`config.mk`:
```
export PLATFORM = ihp-sg13g2
export DESIGN_NAME = decoder_2x4
export DESIGN_NICKNAME = d
export VERILOG_FILES = /design/src/rtl/decoder_2x4_pkg.sv /design/src/rtl/decoder_2x4_core.sv /design/src/rtl/decoder_2x4.sv
export SDC_FILE = /design/constraint.sdc
export NUM_CORES = 1
export LEC_CHECK = 0
export BUFFER_PORTS_ARGS = -buffer_cell sg13g2_buf_1
export CORE_AREA = 20 20 83 86
export CTS_CLUSTER_DIAMETER = 50
export CTS_CLUSTER_SIZE = 4
export DETAILED_ROUTE_END_ITERATION = 6
export DIE_AREA = 0 0 103 106
export HOLD_SLACK_MARGIN = 0.15
export PLACE_DENSITY = 0.35
export SKIP_LAST_GASP = 1
export SYNTH_ARGS = -nofsm -noshare
export SYNTH_HDL_FRONTEND = slang
export SYNTH_HIERARCHICAL = 1
export SYNTH_SLANG_ARGS = --single-unit
```
`constraint.sdc`:
```
create_clock -name clk -period 0.8 [get_ports clk]
set_clock_uncertainty 0.05 [all_clocks]
set_input_delay 0.04 -clock clk [delete_from_list [all_inputs] [get_ports clk]]
set_output_delay 0.04 -clock clk [all_outputs]
set_load 0.02 [all_outputs]
```
`src/rtl/decoder_2x4_pkg.sv`:
```
// Purpose : shared widths, types and decode helper for the 2-to-4 line decoder.
// Latency : n/a (package only).
// Backpressure: n/a (package only).
package decoder_2x4_pkg;

    localparam int SEL_W = 2;
    localparam int OUT_W = 4;

    typedef logic [SEL_W-1:0] sel_t;
    typedef logic [OUT_W-1:0] onehot_t;

    localparam onehot_t ONEHOT_IDLE = 4'b0000;

    // Active-high one-hot of a 2-bit code.
    function automatic onehot_t decode_onehot(input sel_t sel);
        onehot_t o;
        o      = ONEHOT_IDLE;
        o[sel] = 1'b1;
        return o;
    endfunction

endpackage

```
`src/rtl/decoder_2x4_core.sv`:
```
// Purpose : combinational 2-to-4 one-hot decode, active-high, gated by en.
// Latency : 0 cycles (pure combinational).
// Backpressure: none; no handshake.
// Ports   : sel[1:0] code in, en decode enable, onehot[3:0] one-hot out (idle when en=0).
module decoder_2x4_core
    import decoder_2x4_pkg::*;
(
    input  logic [SEL_W-1:0] sel,
    input  logic             en,
    output logic [OUT_W-1:0] onehot
);

    always_comb begin
        onehot = ONEHOT_IDLE;
        if (en) begin
            onehot = decode_onehot(sel);
        end
    end

endmodule

```
`src/rtl/decoder_2x4.sv`:
```
// Purpose : registered 2-to-4 line decoder with enable, valid flag and optional output inversion.
// Latency : 1 cycle; 2 cycles when DECODER_2X4_INPUT_REG_EN is defined (adds an input register).
// Backpressure: none; accepts one code every cycle, never stalls.
// Ports   : clk, rst_n (synchronous, active-low), en, a (select MSB), b (select LSB),
//           y[3:0] one-hot lines indexed by {a,b}, y_valid (registered copy of en).
// Param   : ACTIVE_LOW_OUT=1 inverts y at the output register (idle/reset = 4'b1111).
module decoder_2x4
    import decoder_2x4_pkg::*;
#(
    parameter bit ACTIVE_LOW_OUT = 1'b0
) (
    input  logic             clk,
    input  logic             rst_n,
    input  logic             en,
    input  logic             a,
    input  logic             b,
    output logic [OUT_W-1:0] y,
    output logic             y_valid
);

    // XOR mask applied at the output register; all ones flips polarity.
    localparam onehot_t POL_MASK = {OUT_W{ACTIVE_LOW_OUT}};

    sel_t    dec_sel;
    logic    dec_en;
    onehot_t dec_onehot;

`ifdef DECODER_2X4_INPUT_REG_EN
    sel_t sel_q;
    logic en_q;

    // Input stage cleared on reset so in-flight codes are dropped together with the output.
    always_ff @(posedge clk) begin
        if (!rst_n) begin
            sel_q <= '0;
            en_q  <= 1'b0;
        end else begin
            sel_q <= {a, b};
            en_q  <= en;
        end
    end

    assign dec_sel = sel_q;
    assign dec_en  = en_q;
`else
    assign dec_sel = {a, b};
    assign dec_en  = en;
`endif

    decoder_2x4_core u_core (
        .sel    (dec_sel),
        .en     (dec_en),
        .onehot (dec_onehot)
    );

    always_ff @(posedge clk) begin
        if (!rst_n) begin
            y       <= ONEHOT_IDLE ^ POL_MASK;
            y_valid <= 1'b0;
        end else begin
            y       <= dec_onehot ^ POL_MASK;
            y_valid <= dec_en;
        end
    end

endmodule

```
# Word-level counts from Yosys, hierarchy flattened
# Index checks and enable logic that the tools add are counted.
# W data, S select, Z words.
dict set report totals {
  out_inout_bits 5
  ff_bits 5
}
dict set report op_classes {
  reduce_logical 2
  muxes 2
  magnitude_cmp 2
}
# op count
set op_table {}
lappend op_table {{$lt A2 B3 Y1 const B} 1}
lappend op_table {{$demux W1 S2} 1}
lappend op_table {{$ge A2 B1 Y1 const B} 1}
lappend op_table {{$reduce_and A2 Y1} 1}
lappend op_table {{$logic_and A1 B1 Y1} 1}
lappend op_table {{$mux W1} 1}

# Longest topological paths before layout
# Gate-level depths: netlist of the first run.
dict set report depth {
  word_depth 4
  ltp_mapped 3
}

# Cells and area by module
# The synthesis of the first run kept the hierarchy.
# mod cells_each area_per_inst_um2 n_inst seq_area_each_um2
set by_module_without_submodules {}
lappend by_module_without_submodules {decoder_2x4 11 297.6 1 244.9}
lappend by_module_without_submodules {decoder_2x4_core 6 61.7 1 0.0}

# Worst setup path after synthesis of the first run
# Ideal clock, no wire load.
dict set report synth_timing {
  kind {input to register}
  startpoint {input port en}
  endpoint {register y[0]}
  arrival_ns 0.293
  required_time_ns 0.634
  slack_ns 0.341
  stages 3
  setup_time_ns 0.116
  path_cell_list {nor2b_2 -> nor2b_2 -> and2_1}
}
dict set report synth_via {
  elab_chain_len 1
}
# element line_no
set synth_lines {}
lappend synth_lines {{start: declaration} decoder_2x4.sv:14} ;# input logic en,
lappend synth_lines {{$reduce_and A2 Y1 (no line)} n/a}
lappend synth_lines {{end signal: assignment} decoder_2x4.sv:58} ;# y <= ONEHOT_IDLE ^ POL_MASK;
lappend synth_lines {{end signal: assignment} decoder_2x4.sv:61} ;# y <= dec_onehot ^ POL_MASK;
lappend synth_lines {{end: declaration} decoder_2x4.sv:17} ;# output logic [OUT_W-1:0] y,
# Every way passes these cells.
# A chain may end at the register's enable or synchronous reset.

# Final worst setup path of the first run
dict set report layout_timing {
  startpoint {input port a}
  endpoint {register y[0]}
}
dict set report layout_via {
  elab_chain_len 4
}
# element line_no
set layout_lines {}
lappend layout_lines {{start: declaration} decoder_2x4.sv:15} ;# input logic a,
lappend layout_lines {{$lt A2 B3 Y1 (implied by the code) / $ge A2 B1 Y1 (equally long branches)} decoder_2x4_pkg.sv:18} ;# o[sel] = 1'b1;
lappend layout_lines {{$logic_and A1 B1 Y1 (implied by the code)} decoder_2x4_pkg.sv:18}
lappend layout_lines {{$mux W1 (implied by the code)} decoder_2x4_pkg.sv:18}
lappend layout_lines {{$demux W1 S2 *} decoder_2x4_pkg.sv:18}
# Mark *: on every way between the ends. The rest lies on a longest branch, timed or not.

==> impl_metrics.yaml, run 1 <==
sta:
  holdWs_ns: 0.158
  finalHoldViolations: 0
  drv_fanout: 0
  fin_crit_sh_pct: 94.3
  period_minus_slack_ns: 0.754
  relSlewSlack_pct: 95.8
  worst_pin_slew_ns: 0.104
  fmax_mhz: 1330
  setup_viol: 0
  setup_tns_ns: 0
  drv_slew: 0
  rsz0062_at_grt: "false"
  finalWorstSetupSlack_ns: 0.0456
worst_setup_path:
  worst-path-max-fanout: 3
  cp_data_required_time_ns: 0.78
  arrival_ns: 0.73
  critical_path_class: "in2reg"
  cp-end-kind: "flop"
  slowest_stage: "dlygate4sd3_1"
  start_kind: "input port"
  critPathBufInv: 2
  cp_slowest_stage_delay_ns: 0.36
  cp_cell_sequence: "dlygate4sd3_1 > buf_1 > nor2b_2 > nor2b_2 > and2_1"
  critPathMostFrequentCell: "nor2b_2"
  critical_path.top_delay_family: "buffers and inverters"
final_layout:
  area_growth_pct: 53.5
  nets: 44
  antenna_cells: 0
  final_cells: 38
  final_layout_size_suffix_gt1_share_pct: 13.2
floorplan:
  die-area_sq_um: 10900
  io_pins: 10
  design.core.area_sq_um: 3770
  nWellTaps: 0
  die_width_um: 103
  start_util_pct: 9.52
  die_h_um: 106
  rows: 16
cts:
  h-tree-depth: 1
  post-cts-setup-buffer-count: 0
  cts_tree: "done"
  cts_buffers: 3
  clk_pin_slew_ns: 0.03
  cts.sinks: 5
  clockRootBuffer: "buf_2"
  clockBufferDepth: 2
placed_design:
  dp_slack_ns: 0.204
  gp_congestion: 0.493
  port_buffers: 9
  post-place-cells: 30
global_routing:
  grt_pass1_wl_mm: 1.02
  grt_max_degree: 6
  grt_usage_pct: 1.00
  antenna_found_initial: 0
  grt_overflow: 0
  grt_pass1_vias: 164
route:
  via_per_inst: 3.87
  wl_metal3_um: 306
  drc_errors: 0
  wl_per_cell_um: 16.8
  routed-wl-metal4_um: 0
  wl_metal2_um: 332
  wl_um: 639
  ant_nets: 0
  drt_iter0_markers: 2
  vias: 147
  drtPass1Iterations: 2
synth:
  yosys_warnings: 4
  ys_ff_latch: 5
  synth_area_leaders: "dfrbpq_1 68%, and2_1 15%, nor2b_2 7.1%"
  netlist.area_leader.share_pct: 68.2
  synth_largest_area_cell: "dfrbpq_1"
  syn_area_per_cell_sq_um: 21.1
  synth_seq_area_share_pct: 68.2
  synth_cell_type_count: 7
  synthesis.area_sq_um: 359
  netlist_instances: 17
status:
  outcome: "complete, no violations"
hold_path:
  hold_class: "in2reg"
power_and_ir_drop:
  vdd_drop_max_mv: 1.18
  power_density_nw_per_um2: 952
  power.total_uw: 525
  cellLeakagePower_uw: 0.202
run:
  drv_cap: 0
cells by family (layout without fill, tap and decap cells):
group | after synthesis | after routing | synth area share [%]
other cells | 1 | 5 | 2.02
simple gates | 11 | 11 | 29.8
flops | 5 | 5 | 68.2
buf+inv | 0 | 17 | 0
state kept, by name, indices dropped and copies added (netlist names):
signal	flops
y	4
y_valid	1
power by group:
part	switching, uW	internal [uW]	total (uW)
clock	59.0	77.1	136
combinational	17.8	23.6	41.4
sequential	0.836	346	347
total	77.6	447	525
per-stage QoR:
step / utilization [%] / cell area, sq um
finish: 14.6 / 552
global route: 14.6 / 552
CTS: 14.6 / 552
detailed placement: 12.0 / 454
global placement: 12.0 / 454
floorplan: - / 388
per-layer routing:
layer   vias to the layer above  GRT usage, %  share of wire, %
Metal5                        -             0                 0
Metal4                        0             0                 0
Metal3                        0          1.28                48
Metal2                       55          2.99                52
Metal1                       92             -                 -
placed cells by master (no fill, tap or decap), drive strengths merged:
| cell | Yosys | layout |
|---|---|---|
| dfrbpq | 5 | 5 |
| nor2b | 2 | 2 |
| nand2 | 1 | 1 |
| buf | 0 | 12 |
| and3 | 1 | 1 |
| tiehi | 1 | 5 |
| nor2 | 1 | 1 |
| and2 | 6 | 6 |
| dlygate4sd3 | 0 | 4 |
| inv | 0 | 1 |
final timing paths:
path	cells after the start	from	to	slack, ns
setup / recovery	5	a	y[0]	0.05
hold / removal	4	en	y[1]	0.16
Yosys cell counts (all sizes together):
library cell and instances:
dfrbpq 5, nand2 1, nor2 1, and2 6, and3 1, nor2b 2
tiehi 1
area by class of cell:
type                    instances  area [sq um]
clock buffers                   3          27.2
clock inverters                 1          5.44
fillers                       286          3220
multi-input cells              11           107
flip-flops and latches          5           245
tie cells                       5          36.3
repair buffers                 13           131
tightest hold or removal path, cell delays in order:
cell and delay, ns:
buf_1 0.06, nor2b_2 0.08, and2_1 0.07, and2_1 0.07
repair_timing:
action / 4_1_cts / 5_1_grt
resized for setup: 0 / 0
hold buffers: 4 / 0
endpoints found under the hold margin: 5 / 0
Note: power is estimated with default switching activity, not from simulation.
==> run 2: changes to the inputs <==
- clock period: 0.8 -> 0.9 ns (I/O delays scaled with it)
==> run 2 against run 1 <==
Against the previous run:
- count of clock-buffer cells in the layout stayed put
- wire length is 6.7% higher
- flip-flop and latch count stayed put
- core utilization stayed put
- critical path depth stayed put
- cell count stayed put
- worst hold slack better by 0.25 ns
- critical path type unchanged
==> impl_metrics.yaml, run 2 (synthesis gave the netlist of run 1 again) <==
global_routing:
  grt_pass1_vias: 190
  grt_overflow: 0
  antenna_found_initial: 0
  grt_pass1_wl_mm: 1.18
  grt_max_degree: 6
  grt_usage_pct: 1.14
final_layout:
  final_util_pct: 14.6
  layout_commonest_cell: "buf_1"
  antenna_cells: 0
  top_register: "y"
  top_regs: "y: 4 flops, y_valid: 1 flops"
  area_growth_pct: 53.5
  final_layout_size_suffix_gt1_share_pct: 13.2
  nets: 44
  mostFrequentLayoutCells: "9 x buf_1, 6 x and2_1, 5 x dfrbpq_1, 5 x tiehi, 4 x dlygate4sd3_1"
  largest_reg_flops: 4
  fill_cells: 286
worst_setup_path:
  cp-endpoint: "y[0]"
  cp_cell_sequence: "dlygate4sd3_1 > buf_1 > nor2b_2 > nor2b_2 > and2_1"
  worst-path-max-fanout: 4
  critical_path_class: "in2reg"
  critPathBufInv: 2
  start_kind: "input port"
  cp_slowest_stage_delay_ns: 0.34
  cp_data_required_time_ns: 0.88
  critical_path.top_delay_family: "buffers and inverters"
  path_depth: 5
  arrival_ns: 0.78
  slowest_stage: "dlygate4sd3_1"
  startpoint: "en"
  critPathMostFrequentCell: "nor2b_2"
  cp-end-kind: "flop"
sta:
  finalWorstSetupSlack_ns: 0.0921
  rsz0062_at_grt: "false"
  period_minus_slack_ns: 0.808
  setup_tns_ns: 0
  fin_crit_sh_pct: 89.8
  setup_viol: 0
  drv_fanout: 0
  finalHoldViolations: 0
  worst_pin_slew_ns: 0.104
  fmax_mhz: 1240
  relSlewSlack_pct: 95.9
  drv_slew: 0
cts:
  cts_hold_buf: 4
  clk_pin_slew_ns: 0.04
  cts.sinks: 5
  h-tree-depth: 1
  clockBufferDepth: 2
  cts_tree: "done"
  cts_resized: 0
  clockRootBuffer: "buf_2"
  cts_buffers: 3
  post-cts-setup-buffer-count: 0
power_and_ir_drop:
  pwr-share-seq_pct: 65.8
  cellLeakagePower_uw: 0.202
  p_switching_uw: 71.5
  comb_power_share_pct: 7.9
  p_clk_share_pct: 26.3
  vdd_drop_max_mv: 1.09
  internal_power_uw: 397
  p_sw_share_pct: 15.2
  power.total_uw: 469
  power_density_nw_per_um2: 850
floorplan:
  start_util_pct: 9.52
  rows: 16
  die_h_um: 106
  nWellTaps: 0
  design.core.area_sq_um: 3770
  io_pins: 10
  die-area_sq_um: 10900
  die_width_um: 103
route:
  wl_metal3_um: 326
  routed-wl-metal4_um: 0
  wl_metal2_um: 356
  wl_um: 682
  ant_nets: 0
  via_per_inst: 4.08
  wl_per_cell_um: 17.9
  drc_errors: 0
  vias: 155
  drtPass1Iterations: 4
  drt_iter0_markers: 15
hold_path:
  hold_class: "reg2out"
  min_from: "y_valid"
  hold_depth: 1
placed_design:
  gp_congestion: 0.493
  dp_slack_ns: 0.297
  port_buffers: 9
status:
  outcome: "complete, no violations"
run:
  drv_cap: 0
[run 2: cell counts in the layout (fill, tap and decap cells not counted)]
Identical to the previous run, type by type.
[run 2: routing by layer]
| metal | vias to the layer above | part of all wire (%) | global-route usage (%) |
|---|---|---|---|
| Metal4 | 0 | 0 | 0 |
| Metal5 | - | 0 | 0 |
| Metal1 | 92 | - | - |
| Metal2 | 63 | 52 | 3.40 |
| Metal3 | 0 | 48 | 1.45 |
[run 2: worst min-delay path by stage]
stage / end
global route: y_valid
finish: y_valid
floorplan: y[0]
global placement: y_valid
CTS: y_valid
detailed placement: y_valid
[run 2: final cells by class]
class                           instances  area, sq um  area share [%]
Clock inverter                          1         5.44           0.987
Sequential cell                         5          245            44.4
Clock buffer                            3         27.2            4.93
Timing Repair Buffer                   13          131            23.7
Multi-Input combinational cell         11          107            19.4
Tie cell                                5         36.3            6.58
[run 2: power by group through the flow]
| stage | clock [uW] | combinational, uW | sequential (uW) |
|---|---|---|---|
| 4_1_cts | 128 | 38.0 | 308 |
| 6_report | 123 | 37.2 | 309 |
| 5_1_grt | 139 | 42.1 | 309 |
| 2_1_floorplan | 0 | 10.8 | 316 |
| 3_3_place_gp | 0 | 27.6 | 312 |
| 3_5_place_dp | 0 | 27.8 | 312 |
[run 2: through the flow]
stage | cells | instance area (sq um) | hold WS [ns]
final | 38 | 552 | 0.408
after global routing | 38 | 552 | 0.416
after CTS | 38 | 552 | 0.413
after detailed placement | 30 | 454 | 0.194
after global placement | 30 | 454 | 0.195
after floorplan | 21 | 388 | 0.0815
==> run 3: changes to the inputs <==
- CELL_PAD_IN_SITES_DETAIL_PLACEMENT: not set -> 0
- CELL_PAD_IN_SITES_GLOBAL_PLACEMENT: not set -> 1
- PLACE_DENSITY: 0.35 -> 0.39
==> run 3 against run 2 <==
Against the previous run:
- maximum frequency fell by 0.58%
- count of clock-buffer cells in the layout did not move
- clock power barely moved
- wire length rose by 1.5%
- critical path depth did not move
- critical path type unchanged
- largest cell class unchanged
==> impl_metrics.yaml, run 3 (synthesis gave the netlist of run 1 again) <==
cts:
  cts_buffers: 3
  clockRootBuffer: "buf_2"
  cts_tree: "done"
  cts.sinks: 5
  h-tree-depth: 1
  clockBufferDepth: 2
  clk_pin_slew_ns: 0.04
worst_setup_path:
  critical_path_class: "in2reg"
  start_kind: "input port"
  cp_data_required_time_ns: 0.88
  worst-path-max-fanout: 4
  startpoint: "en"
  arrival_ns: 0.79
  cp-end-kind: "flop"
final_layout:
  antenna_cells: 0
  mostFrequentLayoutCells: "9 x buf_1, 6 x and2_1, 5 x dfrbpq_1, 5 x tiehi, 4 x dlygate4sd3_1"
  layout_commonest_cell: "buf_1"
  final_layout_size_suffix_gt1_share_pct: 13.2
  stdcell_area_sq_um: 552
  largest_reg_flops: 4
  final_cells: 38
  fill_cells: 281
  top_regs: "y: 4 flops, y_valid: 1 flops"
  multi_input_comb_area_sq_um: 107
  area_growth_pct: 53.5
  nets: 44
  regArea_sq_um: 245
  top_register: "y"
global_routing:
  antenna_found_initial: 0
  grt_max_degree: 6
  grt_overflow: 0
  grt_usage_pct: 1.07
  grt_pass1_vias: 190
  grt_pass1_wl_mm: 1.14
floorplan:
  die-area_sq_um: 10900
  design.core.area_sq_um: 3770
  rows: 16
  die_h_um: 106
  io_pins: 10
  nWellTaps: 0
  start_util_pct: 9.52
  die_width_um: 103
route:
  drc_errors: 0
  wl_per_cell_um: 18.2
  drt_iter0_markers: 3
  vias: 171
  wl_um: 692
  wl_metal2_um: 197
  via_per_inst: 4.50
  drtPass1Iterations: 2
  wl_metal3_um: 494
  ant_nets: 0
  routed-wl-metal4_um: 0
power_and_ir_drop:
  power_density_nw_per_um2: 849
  vdd_drop_max_mv: 1.96
  cellLeakagePower_uw: 0.203
sta:
  rsz0062_at_grt: "false"
  drv_fanout: 0
  relSlewSlack_pct: 95.8
  fmax_mhz: 1230
  worst_pin_slew_ns: 0.106
  setup_viol: 0
  finalHoldViolations: 0
  drv_slew: 0
  period_minus_slack_ns: 0.813
  setup_tns_ns: 0
  fin_crit_sh_pct: 90.3
status:
  outcome: "complete, no violations"
placed_design:
  dpl_cell_area_sq_um: 454
  gp_congestion: 0.498
  post-place-cells: 30
  port_buffers: 9
hold_path:
  min_from: "y[3]"
  hold_end: "y[3]"
  hold_class: "reg2out"
  hold_depth: 1
run:
  drv_cap: 0
-- run 3: cell counts in the layout (fill, tap and decap cells not counted) --
Identical to the previous run, type by type.
-- run 3: worst max-delay path by stage --
stage                     endpoint  slack [ns]  depth (start not counted)
after floorplan               y[0]        0.44                          3
after global placement        y[0]        0.30                          4
after detailed placement      y[0]        0.31                          4
after CTS                     y[0]         0.1                          5
after global routing          y[1]        0.04                          5
final                         y[0]        0.09                          5
-- run 3: layout make-up --
cell class / instances / share of cell area [%]
clock inverter: 1 / 0.987
multi-input combinational: 11 / 19.4
clock buffer: 3 / 4.93
sequential: 5 / 44.4
tie: 5 / 6.58
timing repair buffer: 13 / 23.7
-- run 3: worst max-delay path, cell delays in order --
cell	delay (ns)
dlygate4sd3_1	0.34
buf_1	0.10
nor2b_2	0.12
nor2b_2	0.10
and2_1	0.08
-- run 3: per-stage QoR --
step	hold WS (ns)	total power, uW	setup WS, ns	utilization [%]
finish	0.407	468	0.0874	14.6
global route	0.423	490	0.0411	14.6
CTS	0.410	475	0.0987	14.6
detailed placement	0.191	339	0.306	12.0
global placement	0.193	340	0.296	12.0
floorplan	0.0815	327	0.436	-
-- run 3: timing repair --
item | CTS | global route
resized for setup | 0 | 0
hold endpoints to repair | 5 | 0
setup buffers | 0 | 0
endpoints found under the setup margin | 0 | 0
hold buffers | 4 | 0
-- run 3: metal layers --
metal / vias to the layer above / track usage (%) / share of wire, %
Metal1: 92 / - / -
Metal2: 79 / 1.61 / 28
Metal3: 0 / 2.50 / 71
Metal4: 0 / 0 / 0
Metal5: - / 0 / 0
-- run 3: report_power, final --
| group | switching (uW) | total, uW | internal, uW |
|---|---|---|---|
| sequential | 0.703 | 309 | 308 |
| clock | 53.1 | 122 | 68.6 |
| combinational | 16.8 | 37.7 | 21.0 |
